`src/rtl/seq_alu.sv`:
```
// rtl/seq_alu.sv - multi-cycle WIDTH-bit ALU with START/BUSY/DONE handshake
// Shift-add multiply and bit-serial shifts; outputs change only on the DONE edge.
module seq_alu #(
  parameter int WIDTH = 8,
  parameter int CNTW  = $clog2(WIDTH) + 1
) (
  input  logic             CLK,
  input  logic             RESET,
  input  logic             START,
  input  logic [2:0]       SELECT,
  input  logic [WIDTH-1:0] DATA1,
  input  logic [WIDTH-1:0] DATA2,
  output logic             BUSY,
  output logic             DONE,
  output logic [WIDTH-1:0] RESULT,
  output logic [WIDTH-1:0] RESULT_HI,
  output logic             ZERO,
  output logic             CARRY
);

  localparam logic [0:0] S_IDLE = 1'b0;
  localparam logic [0:0] S_RUN  = 1'b1;

  localparam logic [2:0] OP_FWD = 3'b000;
  localparam logic [2:0] OP_ADD = 3'b001;
  localparam logic [2:0] OP_AND = 3'b010;
  localparam logic [2:0] OP_OR  = 3'b011;
  localparam logic [2:0] OP_SUB = 3'b100;
  localparam logic [2:0] OP_MUL = 3'b101;
  localparam logic [2:0] OP_SLL = 3'b110;
  localparam logic [2:0] OP_SRA = 3'b111;

  localparam logic [WIDTH-1:0] W_LIM   = WIDTH'(WIDTH);
  localparam logic [CNTW-1:0]  CNT_ONE = CNTW'(1);
  localparam logic [CNTW-1:0]  CNT_MUL = CNTW'(WIDTH);

  logic [0:0]       state;
  logic [2:0]       op_q;
  logic [WIDTH-1:0] a_q, b_q, w_q, hi_q;
  logic             shift_en;
  logic [CNTW-1:0]  cnt_q;

  logic [WIDTH:0]   mul_sum, add_sum;
  logic [WIDTH-1:0] w_next, hi_next, fin_lo, fin_hi;
  logic             fin_carry;

  assign BUSY = (state == S_RUN);

  // w_q holds the multiplier (MUL) or the working shift value (SLL/SRA)
  always_comb begin
    mul_sum   = {1'b0, hi_q} + (w_q[0] ? {1'b0, a_q} : '0);
    add_sum   = {1'b0, a_q} + {1'b0, b_q};
    w_next    = w_q;
    hi_next   = hi_q;
    fin_hi    = '0;
    fin_carry = 1'b0;
    case (op_q)
      OP_MUL: begin
        hi_next = mul_sum[WIDTH:1];
        w_next  = {mul_sum[0], w_q[WIDTH-1:1]};
      end
      OP_SLL:  if (shift_en) w_next = {w_q[WIDTH-2:0], 1'b0};
      OP_SRA:  if (shift_en) w_next = {w_q[WIDTH-1], w_q[WIDTH-1:1]};
      default: ;
    endcase
    case (op_q)
      OP_FWD: fin_lo = b_q;
      OP_ADD: begin
        fin_lo    = add_sum[WIDTH-1:0];
        fin_carry = add_sum[WIDTH];
      end
      OP_AND: fin_lo = a_q & b_q;
      OP_OR:  fin_lo = a_q | b_q;
      OP_SUB: begin
        fin_lo    = a_q - b_q;
        fin_carry = (a_q < b_q);
      end
      OP_MUL: begin
        fin_lo = w_next;
        fin_hi = hi_next;
      end
      default: fin_lo = w_next;
    endcase
  end

  always_ff @(posedge CLK) begin
    if (RESET) begin
      state     <= S_IDLE;
      DONE      <= 1'b0;
      RESULT    <= '0;
      RESULT_HI <= '0;
      ZERO      <= 1'b1;
      CARRY     <= 1'b0;
      op_q      <= OP_FWD;
      a_q       <= '0;
      b_q       <= '0;
      w_q       <= '0;
      hi_q      <= '0;
      shift_en  <= 1'b0;
      cnt_q     <= '0;
    end else begin
      DONE <= 1'b0;
      case (state)
        S_IDLE: begin
          if (START) begin
            state    <= S_RUN;
            op_q     <= SELECT;
            a_q      <= DATA1;
            b_q      <= DATA2;
            hi_q     <= '0;
            w_q      <= DATA1;
            shift_en <= 1'b0;
            cnt_q    <= CNT_ONE;
            case (SELECT)
              OP_MUL: begin
                w_q   <= DATA2;
                cnt_q <= CNT_MUL;
              end
              OP_SLL, OP_SRA: begin
                // out-of-range amounts resolve to the saturated value in one cycle
                if (DATA2 >= W_LIM) begin
                  w_q <= (SELECT == OP_SRA) ? {WIDTH{DATA1[WIDTH-1]}} : '0;
                end else if (DATA2 != '0) begin
                  shift_en <= 1'b1;
                  cnt_q    <= DATA2[CNTW-1:0];
                end
              end
              default: ;
            endcase
          end
        end
        S_RUN: begin
          cnt_q <= cnt_q - CNT_ONE;
          w_q   <= w_next;
          hi_q  <= hi_next;
          if (cnt_q == CNT_ONE) begin
            state     <= S_IDLE;
            DONE      <= 1'b1;
            RESULT    <= fin_lo;
            RESULT_HI <= fin_hi;
            ZERO      <= (fin_lo == '0);
            CARRY     <= fin_carry;
          end
        end
        default: state <= S_IDLE;
      endcase
    end
  end

endmodule
```
`config.mk`:
```
export PLATFORM = asap7
export DESIGN_NAME = seq_alu
export DESIGN_NICKNAME = d
export VERILOG_FILES = /design/src/rtl/seq_alu.sv
export SDC_FILE = /design/constraint.sdc
export NUM_CORES = 1
export LEC_CHECK = 0
export BUFFER_PORTS_ARGS = -buffer_cell BUFx2_ASAP7_75t_R
export CAP_MARGIN = 25
export CORE_ASPECT_RATIO = 0.75
export CORE_MARGIN = 0.75
export CORE_UTILIZATION = 61
export CORNER = TC
export CTS_CLUSTER_SIZE = 20
export DETAILED_ROUTE_END_ITERATION = 7
export HOLD_SLACK_MARGIN = 3.0
export PLACE_DENSITY_LB_ADDON = 0.25
export SLEW_MARGIN = 10
export SYNTH_ARGS = -nofsm -noshare
export SYNTH_HDL_FRONTEND = slang
export SYNTH_SLANG_ARGS = --single-unit
```
`constraint.sdc`:
```
# times in ps, capacitances in fF
create_clock -name CLK -period 550 [get_ports CLK]
set_clock_uncertainty 10 [all_clocks]
set_input_delay 55 -clock CLK [delete_from_list [all_inputs] [get_ports CLK]]
set_output_delay 55 -clock CLK [all_outputs]
set_load 2 [all_outputs]
```
==> results of run 1 <==
[metal layers]
layer / wire, µm / share of wire, % / GRT usage, % / vias up
M7: 0 / 0 / 0 / -
M6: 2 / 0.14 / 0 / 0
M5: 23 / 1.7 / 2.31 / 2
M4: 223 / 16 / 5.05 / 34
M3: 614 / 44 / 22.3 / 422
M2: 524 / 38 / 30.2 / 2688
M1: - / - / - / 1889
[state kept, by name (all words and copies together) (netlist names), 3 cells and up]
name	count
a_q	8
op_q	3
w_q	8
b_q	8
RESULT	8
hi_q	8
cnt_q	4
RESULT_HI	8
[cell families (layout without fill, tap and decap cells)]
logic type | after synthesis | in the layout | share of synthesized area [%]
AO/OA/AOI/OAI | 167 | 167 | 31.4
buffers and inverters | 100 | 125 | 9.12
adder cells (fa/ha/maj) | 21 | 21 | 4.95
flip-flops | 60 | 60 | 27.1
XOR/XNOR | 25 | 25 | 6.22
AND/OR/NAND/NOR | 152 | 152 | 21.1
[cell type report]
cell class                 instances  area, µm²  share of cell area, %
tap                               64       1.87                   2.71
multi-input combinational        365       41.1                   59.6
clock buffer                      13       1.97                   2.85
sequential                        60       17.5                   25.4
timing repair buffer              47       3.51                   5.09
inverter                          62       2.80                   4.06
clock inverter                     3      0.248                  0.359
[cells in the final DEF, fill, tap and decap left out, drive strengths merged]
cell	n
AO32	6
AND3	10
OA21	26
MAJ	15
NOR3	1
AOI221	4
NAND2	29
AO22	2
OAI21	7
BUF	60
OAI22	3
INV	65
OR4	3
AND5	3
NOR2	23
OR5	1
AO211	1
AO31	1
OA221	1
OA222	5
AO21	32
DFFHQN	60
AOI211	4
OA22	8
OR3	25
OA211	46
FA	6
AND2	27
XNOR2	16
OR2	28
AND4	2
AOI21	3
AO221	13
OA33	5
XOR2	9
[worst max-delay path by stage]
stage | slack [ps] | to | cells past startpoint
4_1_cts | 96 | RESULT_HI[6] | 10
3_5_place_dp | 96 | RESULT_HI[6] | 10
5_1_grt | 85 | RESULT_HI[6] | 10
3_3_place_gp | 101 | RESULT_HI[6] | 10
6_report | 94 | RESULT_HI[6] | 10
2_1_floorplan | 85 | RESULT_HI[6] | 12
[power by group]
part | internal (mW) | switching [mW] | leakage [nW] | total [mW]
clock | 0.0726 | 0.0522 | 2.99 | 0.125
sequential | 0.139 | 0.0129 | 13.4 | 0.152
combinational | 0.0534 | 0.0512 | 46.1 | 0.105
==> flow_summary.ini, run 1 <==
[hold_path]
holdPathStages = 2
worstHoldPathType = input port to flop
hold_end = b_q[4]
hold_start = DATA2[4]

[route]
postRouteWirelength_um = 1390
antenna_left = 0
vias = 5035
drc_errors = 0
via_per_inst = 8.20
drt_iter0_drc = 129
routedWlPerCell_um = 2.26
firstDrtPassIters = 4

[synth]
synthTopCellsByCount = DFFHQNx1 (60), INVx1 (59), OA211x2 (46)
yosysTopAreaCell = DFFHQNx1
avgSynthCellArea_um2 = 0.123
synth_cells = 525
synthArstFlopShare_pct = 0
synth_seq_area_share_pct = 27.1
synth_ff_type = DFFHQNx1
yosysMostFrequentCell = DFFHQNx1
synth_seq_cells = 60
synth_nets = 553
syn_area_um2 = 64.5
ys_top_cells_by_area = DFFHQNx1 (27%), OA211x2 (8.3%), AO21x1 (4.3%), OA21x2 (4.1%), INVx1 (4.0%)
ys_warn_count = 1
yosysUniqueCellTypes = 42
yosys.area.top_type_share_pct = 27.1

[power]
p_leak_nw = 62.5
p_total_mw = 0.382
ir_worst_vdd_uv = 1760
power_density_nw_per_um2 = 5540

[clocking]
h-tree-depth = 3
cts_sinks = 60
path_clk_slew_ps = 23
numCtsBuffers = 9
cts_setup_buffers = 0
clock_latency_ps = 63
clock_path_buffers = 2
clock-root-buffer = BUFx4
cts_tree = built
cts_hold_buf = 0
cts-resized-gates = 0

[critical_path]
critical_path_required_ps = 591
start_kind = flop
r2r_slack_ps = 94
cp.arrival_ps = 496
r2r-start = w_q[0]
critPathMaxFanout = 7
crit_path_end_kind = flop
cpLargestDelayFamily = adder cells
crit_path_cell_trace = OR3x1 > FAx1 > FAx1 > OR2x2 > MAJx2 > OA22x2 > MAJx2 > MAJx2 > XOR2x2 > AO32x1
max_stage_delay_ps = 74
startpoint = w_q[0]
path_buf_inv = 0
slowest_stage = DFFHQNx1
reg2regPathDepth = 10
path_common_cell = MAJx2
worstReg2RegEnd = RESULT_HI[6]
worstSetupPathType = flop to flop

[die]
die-height_um = 10.4
rows = 32
ios = 42
initial_core_util_pct = 63.1
core_area_um2 = 102
dieWidth_um = 13.4
dieArea_um2 = 139

[global_routing]
grt_pass1_vias = 4381
overflow = 0
grt_pass1_wl_um = 2150
grt_max_degree = 38
track_usage_pct = 12.2

[placement]
gp_congestion = 0.637
placed_cell_area_um2 = 66.8
dpl.hpwl_um = 1040
place_inst = 598
place_ws_ps = 95.6
numPortBuffers = 41

[flow_run]
maxCapViolCount = 0

[layout]
diodes = 0
finalNonFillerCells = 614
fillers = 556
fin_util_pct = 67.5
area_growth_pct = 7.01
drive_above_1_share_pct = 46.4
fin_area_um2 = 69.0
final_nets = 573

[sta]
finalCritPeriodShare_pct = 82.9
relSlewSlack_pct = 30.4
finalSetupViolCount = 0
tightest_slew_ps = 223
hold_violations = 0
rsz0062_at_grt = false
final.setup.tns_ps = 0
report.final.slew_viol_count = 0
fin_crit_ps = 456
fin_hold_ws_ps = 16.0
fmax_mhz = 2190
timing.final.ws_setup_ps = 94.3

[status]
outcome = finished, final reports clean
Note: power is estimated with default switching activity, not from simulation.
==> run 2, diff against run 1 <==
- CORE_UTILIZATION: 61 -> 55
- clock period: 550 -> 410 ps (I/O delays scaled with it)
==> flow_summary.ini, run 2 (synthesized netlist as in run 1, its figures left out) <==
[power]
ir_worst_vdd_uv = 1780
power_density_nw_per_um2 = 6920
p_leak_nw = 65.5

[route]
routedWlPerCell_um = 2.26
antenna_left = 0
vias = 5163
firstDrtPassIters = 4
postRouteWirelength_um = 1450
drc_errors = 0
via_per_inst = 8.04
drt_iter0_drc = 180

[layout]
finalNonFillerCells = 642
drive_above_1_share_pct = 49.0
multi_input_area_um2 = 41.4
final_cell_mix = DFFHQNx1 (60), INVx1 (59), OA211x2 (46), BUFx2 (44), AO21x1 (32)
fin_util_pct = 62.0
final_nets = 597
fillers = 634
seq_area_um2 = 17.5
final_common_cell = DFFHQNx1
area_growth_pct = 10.2
diodes = 0

[die]
dieArea_um2 = 152
ios = 42
core_area_um2 = 115
initial_core_util_pct = 56.3
dieWidth_um = 14
die-height_um = 10.9
rows = 34

[sta]
rsz0062_at_grt = true
timing.final.ws_setup_ps = -0.885
final.setup.tns_ps = -1.51
relSlewSlack_pct = 39.2
finalCritPeriodShare_pct = 100
fin_crit_ps = 411
hold_violations = 0
fmax_mhz = 2430
finalSetupViolCount = 2
tightest_slew_ps = 195
report.final.slew_viol_count = 0

[global_routing]
grt_max_degree = 33
track_usage_pct = 11.8
grt_pass1_vias = 4600
grt_pass1_wl_um = 2290
overflow = 0

[placement]
numPortBuffers = 41
place_ws_ps = -6.26
place_inst = 619
dpl.hpwl_um = 1100
gp_congestion = 0.634

[critical_path]
path_common_cell = MAJx2
max_stage_delay_ps = 61
crit_path_end_kind = flop
worstSetupPathType = flop to flop
start_kind = flop
crit_path_cell_trace = OR3x1 > FAx1 > FAx1 > OR2x2 > MAJx2 > OA22x2 > MAJx2 > MAJx2 > XOR2x2 > AO32x1
slowest_stage = DFFHQNx1
critical_path_required_ps = 450
critPathMaxFanout = 4
cp.arrival_ps = 451

[clocking]
cts_sinks = 60
cts_tree = built
clock-root-buffer = BUFx4
clock_latency_ps = 63
numCtsBuffers = 9
clock_path_buffers = 2
path_clk_slew_ps = 23
h-tree-depth = 3

[hold_path]
worstHoldPathType = input port to flop

[status]
violations = negative setup slack
outcome = complete, but fails checks

[flow_run]
maxCapViolCount = 0
## run 2: final cells by class
type / count / share of cell area, %
clock buffers: 12 / 2.03
clock inverters: 4 / 0.493
inverters: 62 / 3.94
multi-input cells: 365 / 58.3
flip-flops and latches: 60 / 24.6
well taps: 68 / 2.79
repair buffers: 71 / 7.84
## run 2: report_power, final
group	switching (mW)	total (mW)	internal, mW	leakage (nW)
sequential	0.0146	0.202	0.187	13.4
clock	0.0701	0.139	0.0690	2.23
combinational	0.0740	0.151	0.0766	49.9
## run 2: routing by layer
| layer | routed length (µm) | track usage, % | up-vias | share of wire [%] |
|---|---|---|---|---|
| M6 | 2 | 0 | 0 | 0.14 |
| M7 | 0 | 0 | - | 0 |
| M1 | - | - | 1937 | - |
| M5 | 21 | 1.99 | 4 | 1.4 |
| M3 | 646 | 20.8 | 374 | 44 |
| M4 | 188 | 3.39 | 33 | 13 |
| M2 | 594 | 31.4 | 2815 | 41 |
## run 2: path summary, 6_finish.rpt
path / cells past startpoint / startpoint / slack [ps] / to
max reg2reg: 10 / a_q[0] / -0.9 / RESULT_HI[6]
max: 10 / a_q[0] / -0.9 / RESULT_HI[6]
min: 3 / RESET / 5 / DONE
min reg2reg: 1 / RESULT[0] / 49 / RESULT[0]
## run 2: worst max-delay path, delay by kind of cell (launching register included)
family | cells | cell delay, ps
fa+ha+maj | 5 | 167
simple gates | 2 | 73
flops | 1 | 61
compound gates | 2 | 53
xor+xnor | 1 | 33
## run 2: timing repair
action | CTS | global route
resized for setup | 0 | 3
hold buffers | 3 | 0
setup buffers | 0 | 4
pin swaps | 1 | 14
endpoints found under the setup margin | 4 | 6
endpoints found under the hold margin | 3 | 0
## run 2: per-stage QoR
step,hold WS (ps),cell area [µm²],total power [mW]
floorplan,46.7,64.7,0.333
global placement,48.9,68.4,0.353
detailed placement,50.2,68.4,0.355
CTS,5.49,70.4,0.488
global route,3.46,71.0,0.505
finish,5.26,71.0,0.491
==> run 3, diff against run 2 <==
- CORE_UTILIZATION: 55 -> 50
- CTS_CLUSTER_DIAMETER: default -> 50
- clock period: 410 -> 470 ps (I/O delays scaled with it)
==> flow_summary.ini, run 3 (synthesized netlist as in run 1, its figures left out) <==
[die]
dieWidth_um = 14.6
initial_core_util_pct = 50.7
die-height_um = 11.3
ios = 42
core_area_um2 = 127
dieArea_um2 = 166
rows = 36

[power]
clkPwrFrac_pct = 35.4
ir_worst_vdd_uv = 2010
p_total_mw = 0.468
p_leak_nw = 63.8
p_sw_share_pct = 30.6
power_density_nw_per_um2 = 6680
p_switching_mw = 0.143
pwr-share-seq_pct = 37.9
pwr-share-comb_pct = 26.7
intPower_mw = 0.325

[critical_path]
cp-endpoint = RESULT_HI[6]
critical_path_required_ps = 512
startpoint = a_q[0]
critPathMaxFanout = 6
r2r_slack_ps = 37
worstReg2RegEnd = RESULT_HI[6]
cp.arrival_ps = 475
reg2regPathDepth = 10
worstSetupPathType = flop to flop
r2r-start = a_q[0]
crit_path_end_kind = flop
start_kind = flop

[placement]
numPortBuffers = 41
placed_cell_area_um2 = 67.3
dpl.hpwl_um = 1080
gp_congestion = 0.591

[layout]
area_growth_pct = 8.53
final_cell_mix = DFFHQNx1 (60), INVx1 (59), OA211x2 (46), BUFx2 (42), AO21x1 (32)
seq_area_um2 = 17.5
drive_above_1_share_pct = 46.8
multi_input_area_um2 = 41.1
diodes = 0
fin_util_pct = 55.1
final_common_cell = DFFHQNx1
fin_area_um2 = 70.0
fillers = 687
final_nets = 578

[route]
via_per_inst = 8.07
firstDrtPassIters = 4
postRouteWirelength_um = 1440
routedWlPerCell_um = 2.30
drc_errors = 0
drt_iter0_drc = 217
antenna_left = 0
vias = 5057

[sta]
hold_violations = 0
fmax_mhz = 2310
finalCritPeriodShare_pct = 92.0
finalSetupViolCount = 0
final.setup.tns_ps = 0
tightest_slew_ps = 196
relSlewSlack_pct = 38.9
rsz0062_at_grt = false
fin_crit_ps = 433
report.final.slew_viol_count = 0

[clocking]
clock_path_buffers = 2
cts_tree = built
cts_setup_buffers = 0
cts_sinks = 60
path_clk_slew_ps = 24
numCtsBuffers = 9
clock_latency_ps = 64
h-tree-depth = 3
clock-root-buffer = BUFx4

[global_routing]
track_usage_pct = 11.0
grt_pass1_vias = 4400
grt_pass1_wl_um = 2240
overflow = 0
grt_max_degree = 38

[flow_run]
maxCapViolCount = 0

[hold_path]
worstHoldPathType = input port to flop

[status]
outcome = finished, final reports clean
==> run 3: cell types whose count changed in the layout (fill, tap and decap cells not counted), sizes merged <==
cell and delta:
BUF -18, INV -1
==> run 3: critical path, stage by stage (launching register included) <==
cell and delay [ps]:
DFFHQNx1 72, OR3x1 43, FAx1 38, FAx1 45, OR2x2 36, MAJx2 27
OA22x2 29, MAJx2 31, MAJx2 29, XOR2x2 34, AO32x1 24
==> run 3: worst min path at each step <==
| stage | startpoint | endpoint | slack [ps] | cells after the start |
|---|---|---|---|---|
| 4_1_cts | DATA2[6] | b_q[6] | 5 | 2 |
| 2_1_floorplan | RESULT[0] | RESULT[0] | 47 | 1 |
| 6_report | DATA2[6] | b_q[6] | 7 | 2 |
| 3_5_place_dp | RESULT[0] | RESULT[0] | 49 | 1 |
| 5_1_grt | DATA1[7] | a_q[7] | 3 | 2 |
| 3_3_place_gp | RESULT[0] | RESULT[0] | 49 | 1 |
==> run 3: cell type report <==
class,instances,area share [%]
Sequential cell,60,25.0
Clock buffer,13,3.15
Clock inverter,3,0.479
Multi-Input combinational cell,365,58.7
Timing Repair Buffer,52,5.63
Tap cell,72,3.00
Inverter,62,4.00
==> run 3: timing repair <==
item	in CTS	in global routing
hold buffers	0	1
gates resized for setup	0	0
hold endpoints to repair	0	1
==> run 3: through the flow <==
step	setup WS, ps	cells	hold WS (ps)
after floorplan	5.23	525	46.7
after global placement	48.6	610	48.9
after detailed placement	39.6	610	49.3
after CTS	39.9	626	5.28
after global routing	27.7	627	3.02
final	37.4	627	6.73
==> run 3: power groups by stage <==
stage / clock network, mW / logic, mW / registers (mW)
2_1_floorplan: 0 / 0.114 / 0.175
3_3_place_gp: 0 / 0.123 / 0.183
3_5_place_dp: 0 / 0.123 / 0.183
4_1_cts: 0.167 / 0.123 / 0.177
5_1_grt: 0.172 / 0.130 / 0.178
6_report: 0.166 / 0.125 / 0.177
==> run 3: routing by layer <==
layer  part of all wire, %  GRT usage [%]  routed length [µm]  vias up
M7                       0              0                   0        -
M2                      43           28.9                 618     2748
M5                     1.7           2.30                  25        0
M1                       -              -                   -     1899
M4                      13           3.44                 183       31
M3                      43           19.1                 616      379
M6                       0              0                   0        0
